## src/rtl/fir_out_fifo.sv

```systemverilog
// fir_out_fifo: first-word-fall-through output buffer behind the FIR filter.
// The FIR has no backpressure. Samples that arrive while the buffer is full
// (and nothing is popped in the same cycle) are dropped and flagged in a
// sticky overflow bit. Stored data is never overwritten by a dropped sample.
// All outputs are decoded from registers only.
module fir_out_fifo #(
    parameter int DW    = 14,
    parameter int DEPTH = 8
) (
    input  logic               CLK,
    input  logic               RST,
    input  logic [DW-1:0]      DIN,
    input  logic               VIN,
    output logic [DW-1:0]      DOUT,
    output logic               VOUT,
    input  logic               READY,
    output logic [$clog2(DEPTH):0] COUNT,
    output logic               FULL,
    output logic               EMPTY,
    output logic               OVF,
    input  logic               CLR_OVF
);

    localparam int AW = $clog2(DEPTH);
    localparam logic [AW:0] LP_FULL_CNT = (AW+1)'(DEPTH);

    logic [DW-1:0] r_mem [DEPTH];
    logic [AW-1:0] r_wp;
    logic [AW-1:0] r_rp;
    logic [AW:0]   r_count;
    logic          r_ovf;

    logic w_full;
    logic w_empty;
    logic w_pop;
    logic w_push;
    logic w_drop;

    // Status flags come from the occupancy register, never from the pointers.
    always_comb begin
        w_full  = (r_count == LP_FULL_CNT);
        w_empty = (r_count == '0);
        // READY has no effect while nothing is presented.
        w_pop   = ~w_empty & READY;
        // A full buffer still accepts a sample if the head leaves this cycle.
        w_push  = VIN & (~w_full | w_pop);
        w_drop  = VIN & w_full & ~w_pop;
    end

    // Sample storage; contents survive reset, only the pointers are cleared.
    always_ff @(posedge CLK) begin
        if (!RST && w_push) begin
            r_mem[r_wp] <= DIN;
        end
    end

    // Pointers and occupancy count.
    always_ff @(posedge CLK) begin
        if (RST) begin
            r_wp    <= '0;
            r_rp    <= '0;
            r_count <= '0;
        end else begin
            if (w_push) begin
                r_wp <= r_wp + AW'(1);
            end
            if (w_pop) begin
                r_rp <= r_rp + AW'(1);
            end
            case ({w_push, w_pop})
                2'b10:   r_count <= r_count + (AW+1)'(1);
                2'b01:   r_count <= r_count - (AW+1)'(1);
                default: r_count <= r_count;
            endcase
        end
    end

    // Sticky overflow: a new drop outranks a clear in the same cycle.
    always_ff @(posedge CLK) begin
        if (RST) begin
            r_ovf <= 1'b0;
        end else if (w_drop) begin
            r_ovf <= 1'b1;
        end else if (CLR_OVF) begin
            r_ovf <= 1'b0;
        end
    end

    // Output decode; DOUT reads as zero whenever nothing valid is presented.
    always_comb begin
        VOUT  = ~w_empty;
        DOUT  = w_empty ? '0 : r_mem[r_rp];
        COUNT = r_count;
        FULL  = w_full;
        EMPTY = w_empty;
        OVF   = r_ovf;
    end

endmodule

```

## config.mk

```make
export PLATFORM = ihp-sg13g2
export DESIGN_NAME = fir_out_fifo
export DESIGN_NICKNAME = d
export VERILOG_FILES = /design/src/rtl/fir_out_fifo.sv
export SDC_FILE = /design/constraint.sdc
export NUM_CORES = 1
export LEC_CHECK = 0
export BUFFER_PORTS_ARGS = -buffer_cell sg13g2_buf_2
export CAP_MARGIN = 15
export CORE_UTILIZATION = 55
export DETAILED_ROUTE_END_ITERATION = 6
export GPL_TIMING_DRIVEN = 0
export PLACE_DENSITY = 0.73
export SLEW_MARGIN = 5
export SYNTH_ARGS = -nofsm -noshare
export SYNTH_HDL_FRONTEND = slang
export SYNTH_SLANG_ARGS = --single-unit
```

## constraint.sdc

```tcl
create_clock -name CLK -period 1.7 [get_ports CLK]
set_input_delay 0.425 -clock CLK [delete_from_list [all_inputs] [get_ports CLK]]
set_output_delay 0.425 -clock CLK [all_outputs]
set_load 0.02 [all_outputs]
```

After elaboration in Yosys (flattened, before gate mapping)
Memory sizes are Yosys's and may differ from the RTL's. A register that Yosys moved wholly into a read port is not among the register bits.
Cells that the tools add are included.
{ "totals": {"ff_bits": 11, "mem_bits_rw": 112, "input_bits": 19, "output_inout_bits": 22, "memories": 1} }
{ "op_classes": {"addsub": 4, "eq_ne": 3, "mux": 8, "n_bitwise": 8, "reduce_logical": 5} }
{ "mem_list": {"columns": ["name", "words", "width", "read_ports", "rd_ports_with_merged_regs", "wr", "line", "rtl"], "rows": [
  ["r_mem", 8, 14, 1, 1, 1, "27", "logic [DW-1:0] r_mem [DEPTH];"]
]} }
{ "op_table": {"columns": ["cell", "n"], "rows": [
  ["2-to-1 mux 14 bit", 1],
  ["case mux 4 bit (2 select lines)", 1],
  ["adder 3 x 1 -> 3 bit, second input constant", 2],
  ["2-to-1 mux 3 bit", 2],
  ["adder 4 x 1 -> 4 bit, second input constant", 1],
  ["AND 1 bit", 4],
  ["equality test 4 bit, second input constant", 1],
  ["logical NOT 4 bit", 1],
  ["2-to-1 mux 1 bit", 4],
  ["nonzero test 2 bit", 2],
  ["subtractor 4 x 1 -> 4 bit, second input constant", 1],
  ["inverter 1 bit", 3],
  ["equality test 2 x 1 -> 1 bit, second input constant", 1],
  ["equality test 2 bit, second input constant", 1],
  ["logical AND 1 bit", 1],
  ["logical NOT 1 bit", 1],
  ["OR 1 bit", 1]
]} }

Longest topological paths before layout
Gate-level depths: netlist (run 1).
{ "depth": {"ltp_word": 8, "mapped_depth": 7, "ltp_nobuf": 6} }

Worst setup path after synthesis (run 1)
OpenSTA, ideal clock, no wires.
{ "synth_timing": {"path_kind": "reg-to-output", "start": "reg with a tool-made name", "end": "out DOUT[10]", "t_arrival_ps": 1042, "setup_slack_ps": 233, "stages_incl_launch_ff": 6, "path_cell_list": "dfrbpq_1 buf_2 buf_2 mux4_1 nand2b_1 a21oi_1"} }
{ "synth_lines": {"columns": ["item", "line", "rtl"], "rows": [
  ["end, declared", "14", "output logic [DW-1:0] DOUT,"]
]} }

==> key figures, run 1 <==
Outcome
  – Status: complete, but fails checks
  – Failing checks: fanout limit, setup timing

Timing
  – Setup Skew: between 0.007 and 0.008 ns
  – Slew HR: 87.0%
  – Final Setup Violations: 3
  – Minimum clock period: between 1.5 and 2 ns
  – Post-route clock period utilization: 102%
  – Max-fanout violation count: 1
  – Slew Limit Fails: 0
  – Setup WS post-layout: -0.0299 ns
  – RSZ-0062 raised after global routing: yes
  – Peak Freq: slightly below 0.6 GHz
  – Final hold vios: 0
  – Tightest Pin Transition: 0.327 ns

Cells and area
  – Share of cells above drive strength 1: ~27%
  – Nets: approximately 700
  – Layout fillers: 742
  – Diodes inserted: 0
  – Final instance area: roughly 15,000 um2
  – Synthesis-to-layout area growth: 34.3%

Drt
  – Iteration-0 DRC Markers: about 220
  – Drt pass-1 iters: 4
  – Via density: ~5.8
  – Final ANT Viol Nets: 0
  – DR WL/cell: around 30 um
  – DRC: 0
  – Final WL: a little over 20,000 um
  – Vias after detailed routing: slightly below 4,000

Setup path
  – Crit path largest cell delay: ~0.2 ns
  – Critical path peak fanout: 8
  – Top cell family by delay on the critical path: buffers and inverters
  – Cell mode on critical path: buf_16
  – WP buf/inv: 5
  – FF-to-FF End: r_mem[7][11]$_DFFE_PP_
  – Critical Path End: DOUT[9]
  – Worst reg2reg startpoint: COUNT[0]$_SDFFE_PP0P_
  – Worst path arrival time: 1.30 ns
  – WS Path Type: register to output pin
  – Critical path startpoint category: register
  – Slowest CP cell: dfrbpq_2
  – Critical-path cell list: buf_16 > buf_16 > buf_16 > buf_8 > mux4_1 > nand2b_1 > a21oi_2 > buf_2
  – Stages on the worst setup path: 8
  – Worst path required time: around 1.3 ns
  – R2r setup slk: roughly 0.11 ns
  – R2R depth: 9
  – Crit. End Element: output pin

Yosys
  – Count leader, synth: dfrbpq_1
  – Yosys top cell area share: a little under three fifths
  – Synth area leaders: dfrbpq_1, mux2_1, mux4_1, buf_8, mux2_2
  – Synth Instances: ~440
  – Mean Syn Cell Area: 25.5 um2
  – Cell variety after synth: 34
  – Flop and latch count out of synthesis: roughly 130
  – Top cell type by total area after synthesis: dfrbpq_1
  – Synth top cells by count: dfrbpq_1, mux2_1, mux4_1
  – Yosys Warn Count: 1
  – Top FF cell, synth: dfrbpq_1
  – Post-synthesis sequential area ratio: a little under three fifths
  – Post-synthesis cell area: roughly 11,000 um2

GRT
  – Initial antenna violation count: 0
  – Grt total ovfl: 0
  – First-pass GRT wire length: 31,400 um
  – Total Routing Usage GR: 9.09%
  – Vias in the first global route: approximately 4,300
  – Pin count of the biggest net entering global routing: 17

Die
  – Core ar.: around 20,000 um2
  – # rows: 37
  – Starting Density: 56.1%
  – I/O pin total: ~40
  – Die ar.: between 30,000 and 40,000 um2
  – Die height: about 180 um
  – Tap Cells: 0
  – Die width: around 180 um

Place
  – Area after DPL: 12,400 um2
  – Dpl hpwl: about 14,000 um
  – Port Buffers: 25
  – Gpl congestion: 0.493

Clock tree
  – Hold buffer count at CTS: 0
  – CTS Sinks: 126
  – Depth of the CTS H-tree: 5
  – Max Root-Sink Buffers: 3
  – TritonCTS clock tree: done
  – Worst-Skew Late Latency: between 0.3 and 0.4 ns
  – Root buf cell: buf_8
  – Clock transition at path regs: 0.02 ns
  – Cts bufs inserted: slightly below 50

Pwr
  – Lkg Pwr: roughly 450 nW
  – Power Total: between 0.01 and 0.015 W
  – PwrDens: roughly 700 nW/um2
  – Peak VDD IR: approximately 12 mV

Flow run
  – # Max-Cap Violations: 0

Min path
  – Tightest Hold Check Type: input pin to register
-- stage by stage --
step           hold WS, ns  instances  TNS (ns)  setup WS (ns)  util, %
2_1_floorplan        0.299        561         0          0.233        -
3_3_place_gp         0.288        586    -0.762         -0.117     61.9
3_5_place_dp         0.298        610    -23.25         -0.588     62.7
4_1_cts              0.253        673     -1.07         -0.123     74.3
5_1_grt              0.265        682    -0.929         -0.107     75.4
6_report             0.268        682   -0.0411        -0.0299     75.4
-- worst min-delay path by stage --
stage / from / to / slack (ns) / cells after the start
final: CLR_OVF / OVF$_SDFFE_PP0P_ / 0.27 / 3
after global routing: CLR_OVF / OVF$_SDFFE_PP0P_ / 0.26 / 3
after CTS: CLR_OVF / OVF$_SDFFE_PP0P_ / 0.25 / 3
after detailed placement: OVF$_SDFFE_PP0P_ / OVF$_SDFFE_PP0P_ / 0.30 / 2
after global placement: OVF$_SDFFE_PP0P_ / OVF$_SDFFE_PP0P_ / 0.29 / 2
after floorplan: r_mem[4][10]$_DFFE_PP_ / r_mem[4][10]$_DFFE_PP_ / 0.30 / 1
-- worst register-to-register path: stages (launching register included) --
cell	delay, ns
dfrbpq_2	0.19
buf_8	0.07
or3_2	0.09
buf_1	0.07
o21ai_1	0.07
buf_4	0.10
nor3_2	0.27
buf_4	0.21
buf_2	0.19
mux2_1	0.21
-- report_power, final --
group	internal [W]	total [W]	switching, W
Clock	0.00279	0.00390	0.00111
Combinational	0.00108	0.00181	0.000728
Sequential	0.00465	0.00481	0.000167
Total	0.00851	0.0105	0.00201
-- cells in the final DEF, fill, tap and decap left out --
cell      Yosys  final
buf_8        11     70
dfrbpq_2      0      5
xor2_1        4      4
or3_1         1      1
nor4_2        3      3
buf_2        14     30
tiehi         1    126
nor2b_1       3      3
a21o_1        1      1
buf_4         9     14
nand3_1       4      4
buf_16        1     24
nor2_2        1      1
a221oi_1      2      2
mux2_2       11     11
nand3b_1      1      1
a21oi_1      22      7
or3_2         1      1
xnor2_1       2      2
nand2_1      20     13
nand2b_1     19     18
nor2_1       12     12
mux4_1       28     28
mux2_1      102    102
and4_1        1      1
a21oi_2       0     15
or2_1         1      1
and2_1        1      1
inv_1         6      7
nor4_1        1      1
nor3_2        2      2
o21ai_1       9      9
nand2b_2      1      2
dfrbpq_1    126    121
nand4_1       3      3
nand2_2       0      7
buf_1        12     28
inv_4         0      1
-- state kept, by name (all words and copies together) (netlist names), named ones only --
signal and cells:
r_mem 112, r_wp 3, r_rp 3, COUNT 4, OVF 1
-- cells by family (layout without fill, tap and decap cells) --
group / count (synthesis) / in the layout / synth area share (%)
compound gates: 34 / 34 / 2.91
xor+xnor: 6 / 6 / 0.783
buf+inv: 53 / 174 / 6.14
flops: 126 / 126 / 55.5
mux: 141 / 141 / 28.2
other cells: 1 / 126 / 0.0653
simple gates: 75 / 75 / 6.37
-- metal layers --
metal   wire length (um)  share of wire [%]  vias to the layer above  GRT usage [%]
Metal1                 -                  -                     2058              -
Metal2             11900                 58                     1813           23.8
Metal3              8280                 41                       57           13.7
Metal4               230                1.1                        0              0
Metal5                 0                  0                        -              0
-- timing repair --
item / 4_1_cts / 5_1_grt
endpoints found under the setup margin: 81 / 81
gates resized for setup: 101 / 20
pin swaps: 13 / 18
setup buffers: 15 / 11
cloned: 0 / 0
-- final cells by class --
| class | count | area (um2) | share of cell area, % |
|---|---|---|---|
| tie | 126 | 914 | 6.12 |
| inverter | 6 | 38.1 | 0.255 |
| buffer | 42 | 686 | 4.59 |
| timing repair buffer | 75 | 1230 | 8.23 |
| multi-input combinational | 256 | 4370 | 29.3 |
| sequential | 126 | 6180 | 41.4 |
| clock inverter | 2 | 10.9 | 0.0729 |
| clock buffer | 49 | 1500 | 10.1 |
Note: power is estimated with default switching activity, not from simulation.
==> run 2: changes to the inputs <==
- CORE_ASPECT_RATIO: unset -> 0.9
==> key figures, run 2 (same netlist as run 1, synthesis figures left out) <==
Timing
  – Peak Freq: 0.590 GHz
  – Slew Limit Fails: 0
  – Minimum clock period: 1.69 ns
  – RSZ-0062 raised after global routing: yes
  – Hold WS: 0.272 ns
  – Max-fanout violation count: 1
  – Final hold vios: 0
  – Setup Skew: just under 0.02 ns
  – Post-route clock period utilization: 99.7%
  – Setup TNS: 0 ns
  – Final Setup Violations: 0
  – Slew HR: 86.4%
  – Tightest Pin Transition: around 0.34 ns

Setup path
  – WS Path Type: register to output pin
  – Crit. End Element: output pin
  – Critical path startpoint category: register
  – Critical path peak fanout: 8
  – Worst path arrival time: ~1.3 ns
  – Worst path required time: approximately 1.3 ns

Pwr
  – Part of the power in registers: between 40% and 50%
  – P_sw: slightly below 0.002 W
  – Power Total: 0.0104 W
  – Int Power: approximately 0.0084 W
  – PwrDens: around 700 nW/um2
  – Peak VDD IR: about 17 mV
  – Combinational share of power: between 10% and 20%
  – Clock network fraction of total power: 37.5%
  – Lkg Pwr: about 460 nW
  – Net Sw Frac: roughly a fifth

Die
  – Starting Density: 56.3%
  – Die ar.: 31,400 um2
  – # rows: 35
  – Tap Cells: 0
  – Die height: 170 um
  – Die width: 185 um
  – Core ar.: approximately 20,000 um2
  – I/O pin total: 41

Drt
  – Final WL: approximately 20,000 um
  – Metal3 WL: approximately 8800 um
  – DRC: 0
  – Via density: about 5.7
  – Metal2 wire length: 10,900 um
  – Drt pass-1 iters: 4
  – Iteration-0 DRC Markers: ~180
  – Metal4 wire len: roughly 140 um
  – DR WL/cell: ~29 um
  – Vias after detailed routing: roughly 3,800
  – Final ANT Viol Nets: 0

Clock tree
  – Worst-Skew Late Latency: approximately 0.37 ns
  – Clock transition at path regs: about 0.020 ns
  – Cts bufs inserted: 49
  – Depth of the CTS H-tree: 5
  – CTS Sinks: 126
  – Max Root-Sink Buffers: 3
  – Root buf cell: buf_8
  – Hold buffer count at CTS: 0
  – TritonCTS clock tree: done

GRT
  – Grt total ovfl: 0
  – Pin count of the biggest net entering global routing: 17
  – Vias in the first global route: ~4,300
  – Total Routing Usage GR: 8.89%
  – Initial antenna violation count: 0
  – First-pass GRT wire length: a little over 30,000 um

Place
  – Port Buffers: 25
  – Inst Count DP: between 600 and 700
  – Dpl hpwl: roughly 14,000 um
  – Gpl congestion: 0.464

Cells and area
  – Synthesis-to-layout area growth: 33.1%
  – Number of flip-flops in the largest register: approximately 110
  – Most common cell after layout, fill and taps aside: tiehi
  – Diodes inserted: 0
  – Final non-filler cell total: ~680
  – Final core utilization: between 70% and 80%
  – Top reg by flops: r_mem
  – Commonest non-fill, non-tap cells in the layout: tiehi, dfrbpq_1, mux2_1
  – Share of cells above drive strength 1: between 20% and 30%
  – Nets: roughly 700

Flow run
  – # Max-Cap Violations: 0

Outcome
  – Failing checks: fanout limit
  – Status: complete, but fails checks

Min path
  – Tightest Hold Check Type: input pin to register
==> run 2: changes by cell type in the layout (fill, tap and decap cells not counted), moves of 2 or more <==
cell,delta
nand2_2,+4
buf_1,-4
buf_2,+4
nand2_1,-4
buf_8,-3
buf_4,-2
==> run 2: timing repair <==
item,4_1_cts,5_1_grt
gates resized for setup,100,13
setup buffers,15,5
pin swaps,11,14
endpoints found under the setup margin,79,39
==> run 2: worst max-delay path, stage by stage (launching register included) <==
cell and delay, ns:
dfrbpq_2 0.20, buf_16 0.08, or3_2 0.19, nor2_2 0.12, buf_8 0.11, buf_16 0.08, a21oi_2 0.04, buf_8 0.09
==> run 2: path summary, 6_finish.rpt <==
check                        startpoint                    end  slack, ns  depth (start not counted)
setup / recovery  COUNT[0]$_SDFFE_PP0P_                DOUT[4]      0.006                          7
hold / removal                  CLR_OVF       OVF$_SDFFE_PP0P_       0.27                          3
setup reg to reg  COUNT[2]$_SDFFE_PP0P_  r_mem[1][8]$_DFFE_PP_       0.08                          9
hold reg to reg        OVF$_SDFFE_PP0P_       OVF$_SDFFE_PP0P_       0.30                          2
==> run 2: layer usage <==
layer | share of wire [%] | GRT usage, % | vias up
Metal5 | 0 | 0 | -
Metal1 | - | - | 2054
Metal2 | 55 | 21.7 | 1750
Metal4 | 0.72 | 0 | 0
Metal3 | 44 | 14.5 | 36
==> run 2: area by class of cell <==
type                       instances  area, um2
tie                              126        914
timing repair buffer              69       1120
multi-input combinational        256       4370
clock inverter                     2       10.9
inverter                           6       34.5
sequential                       126       6180
buffer                            42        657
fill                             721       4960
clock buffer                      49       1500
==> run 2: power by group through the flow <==
stage	logic (W)	registers (W)	clock network, W
after floorplan	0.000920	0.00478	0
final	0.00168	0.00482	0.00390
after global routing	0.00180	0.00485	0.00407
after detailed placement	0.00125	0.00483	0
after global placement	0.00120	0.00481	0
after CTS	0.00162	0.00481	0.00391
==> run 2: metrics by stage <==
step / cell area [um2] / setup WS [ns]
after global placement: 12300 / -0.0673
after CTS: 14700 / -0.0578
final: 14800 / 0.00571
after floorplan: 12000 / 0.233
after global routing: 14800 / -0.0593
after detailed placement: 12400 / -0.563
==> run 3: changes to the inputs <==
- ABC_AREA: unset -> 1
- GPL_ROUTABILITY_DRIVEN: unset -> 0
==> key figures, run 3 <==
Drt
  – Vias after detailed routing: ~5,600
  – Top layer in use: Metal5
  – Via density: about 5.8
  – Drt pass-1 iters: 7
  – Final ANT Viol Nets: 0
  – Metal4 wire len: between 1500 and 2000 um
  – Final WL: roughly 25,000 um
  – DR WL/cell: approximately 26 um
  – DRC: 0
  – Metal3 WL: 10,900 um
  – Iteration-0 DRC Markers: between 400 and 500
  – Metal2 wire length: roughly 12,000 um

Setup path
  – WP buf/inv: 6
  – Top cell family by delay on the critical path: buffers and inverters
  – Critical-path cell list: buf_8 > buf_16 > buf_16 > buf_16 > buf_2 > o21ai_1 > a21oi_1 > a221oi_1 > buf_2
  – Crit. End Element: output pin
  – Worst path arrival time: around 1.5 ns
  – Critical path peak fanout: 7
  – Critical path startpoint category: register
  – R2R depth: 12
  – WS Path Type: register to output pin
  – Worst path required time: 1.27 ns
  – Slowest CP cell: dfrbpq_2
  – Stages on the worst setup path: 9
  – Crit path largest cell delay: around 0.2 ns
  – Cell mode on critical path: buf_16

Place
  – Dpl ws: -0.415 ns
  – Port Buffers: 39
  – Dpl hpwl: approximately 18,000 um
  – Inst Count DP: 900

Timing
  – RSZ-0062 raised after global routing: yes
  – Tightest Pin Transition: 0.228 ns
  – Peak Freq: just over 0.5 GHz
  – Slew HR: approximately nine tenths
  – Final Setup Violations: 14
  – Post-route clock period utilization: 114%
  – Slew Limit Fails: 0
  – Max-fanout violation count: 1
  – Minimum clock period: slightly below 2 ns
  – Final hold vios: 0
  – Setup WS post-layout: -0.244 ns
  – Setup TNS: -2.71 ns
  – Setup Skew: roughly 0.010 ns

Flow run
  – # Max-Cap Violations: 0

Clock tree
  – Cts bufs inserted: 49
  – Max Root-Sink Buffers: 3
  – CTS Sinks: around 130
  – Clock transition at path regs: ~0.02 ns
  – Depth of the CTS H-tree: 5
  – TritonCTS clock tree: done
  – Hold buffer count at CTS: 0
  – Root buf cell: buf_8
  – Worst-Skew Late Latency: between 0.3 and 0.4 ns

Cells and area
  – FF+latch area: 6170 um2
  – Number of flip-flops in the largest register: around 110
  – Commonest non-fill, non-tap cells in the layout: nand2_1, o21ai_1, tiehi
  – Layout fillers: between 800 and 900
  – Share of cells above drive strength 1: between 20 and 25%
  – Most common cell after layout, fill and taps aside: nand2_1
  – Final core utilization: between 70% and 80%
  – Top reg by flops: r_mem
  – Final non-filler cell total: roughly 960
  – Diodes inserted: 0
  – Area occupied by multi-input gates: 3980 um2
  – Synthesis-to-layout area growth: 31.6%
  – Nets: roughly 980

Pwr
  – Peak VDD IR: about 10 mV
  – Lkg Pwr: about 440 nW
  – PwrDens: between 600 and 700 nW/um2

Die
  – Core ar.: ~20,000 um2
  – Die height: approximately 170 um
  – Die width: between 150 and 200 um
  – # rows: 35
  – Die ar.: between 30,000 and 40,000 um2
  – Tap Cells: 0
  – I/O pin total: between 40 and 50
  – Starting Density: 57.0%

Yosys
  – Yosys Warn Count: 1
  – Top FF cell, synth: dfrbpq_1
  – Synth top cells by count: nand2_1, o21ai_1, dfrbpq_1
  – Synth Instances: 691
  – Yosys top cell area share: 54.0%
  – Post-synthesis sequential area ratio: 54.0%
  – Flop and latch count out of synthesis: 126
  – Count leader, synth: nand2_1
  – Cell variety after synth: 29
  – Post-synthesis cell area: 11,400 um2
  – Synth area leaders: dfrbpq_1, o21ai_1, nand2_1, buf_8, inv_1
  – Top cell type by total area after synthesis: dfrbpq_1
  – Mean Syn Cell Area: around 17 um2

GRT
  – Pin count of the biggest net entering global routing: 17
  – Vias in the first global route: 5,453
  – First-pass GRT wire length: roughly 38,000 um
  – Total Routing Usage GR: between 10% and 20%
  – Grt total ovfl: 0
  – Initial antenna violation count: 0

Min path
  – Tightest Hold Check Type: input pin to register
  – Hold depth: 2

Outcome
  – Failing checks: fanout limit, setup timing
  – Status: complete, but fails checks
run 3: cell types whose count changed in the layout (fill, tap and decap cells not counted), moves of 28 or more:
cell     previous run  this run
inv_1               7        86
mux4_1             28         0
buf_2              34        72
mux2_1            102        14
nand2_1             9       139
a21oi_1             8        51
o21ai_1             9       129
run 3: area by class of cell:
cell class / instances / share of cell area, %
buffer: 44 / 5.85
clock buffer: 49 / 10.0
clock inverter: 2 / 0.0724
timing repair buffer: 97 / 7.21
inverter: 88 / 3.26
multi-input combinational: 431 / 26.5
tie: 126 / 6.08
sequential: 126 / 41.1
run 3: what timing repair did:
item,CTS,global route
setup endpoints to repair,50,98
gates resized for setup,64,19
pin swaps,30,10
setup buffers,10,3
endpoints found under the hold margin,0,0
run 3: report_power, final:
part / internal (W) / switching (W)
clock: 0.00279 / 0.00113
combinational: 0.000594 / 0.000897
sequential: 0.00466 / 0.000172
run 3: per-layer routing:
metal   track usage [%]  vias up
Metal1                -     2803
Metal2             26.6     2507
Metal3             16.6      263
Metal4            0.307        6
Metal5                0        -
run 3: per-stage QoR:
stage	hold WS [ns]	power (W)	cell area, um2
floorplan	0.256	0.00575	12300
global placement	0.271	0.00616	12700
detailed placement	0.281	0.00625	13000
CTS	0.187	0.0102	15000
global route	0.170	0.0106	15000
finish	0.194	0.0102	15000
run 3: path summary, 6_finish.rpt:
check                         from                     to  slack, ns
max                       register               DOUT[12]      -0.24
min                            RST       OVF$_SDFFE_PP0P_       0.19
max reg2reg  COUNT[3]$_SDFFE_PP0P_  r_mem[4][0]$_DFFE_PP_       0.14
min reg2reg   r_rp[2]$_SDFFE_PP0P_   r_rp[2]$_SDFFE_PP0P_       0.28
run 3: cell families after synthesis:
| group | Yosys count | synth area share (%) |
|---|---|---|
| AOI/OAI and AO/OA | 220 | 18.9 |
| xor gates and xnor gates | 2 | 0.254 |
| buffers and inverters | 133 | 11.2 |
| DFF | 126 | 54.0 |
| muxes | 14 | 2.22 |
| other | 1 | 0.0635 |
| and+or+nand+nor | 195 | 13.3 |
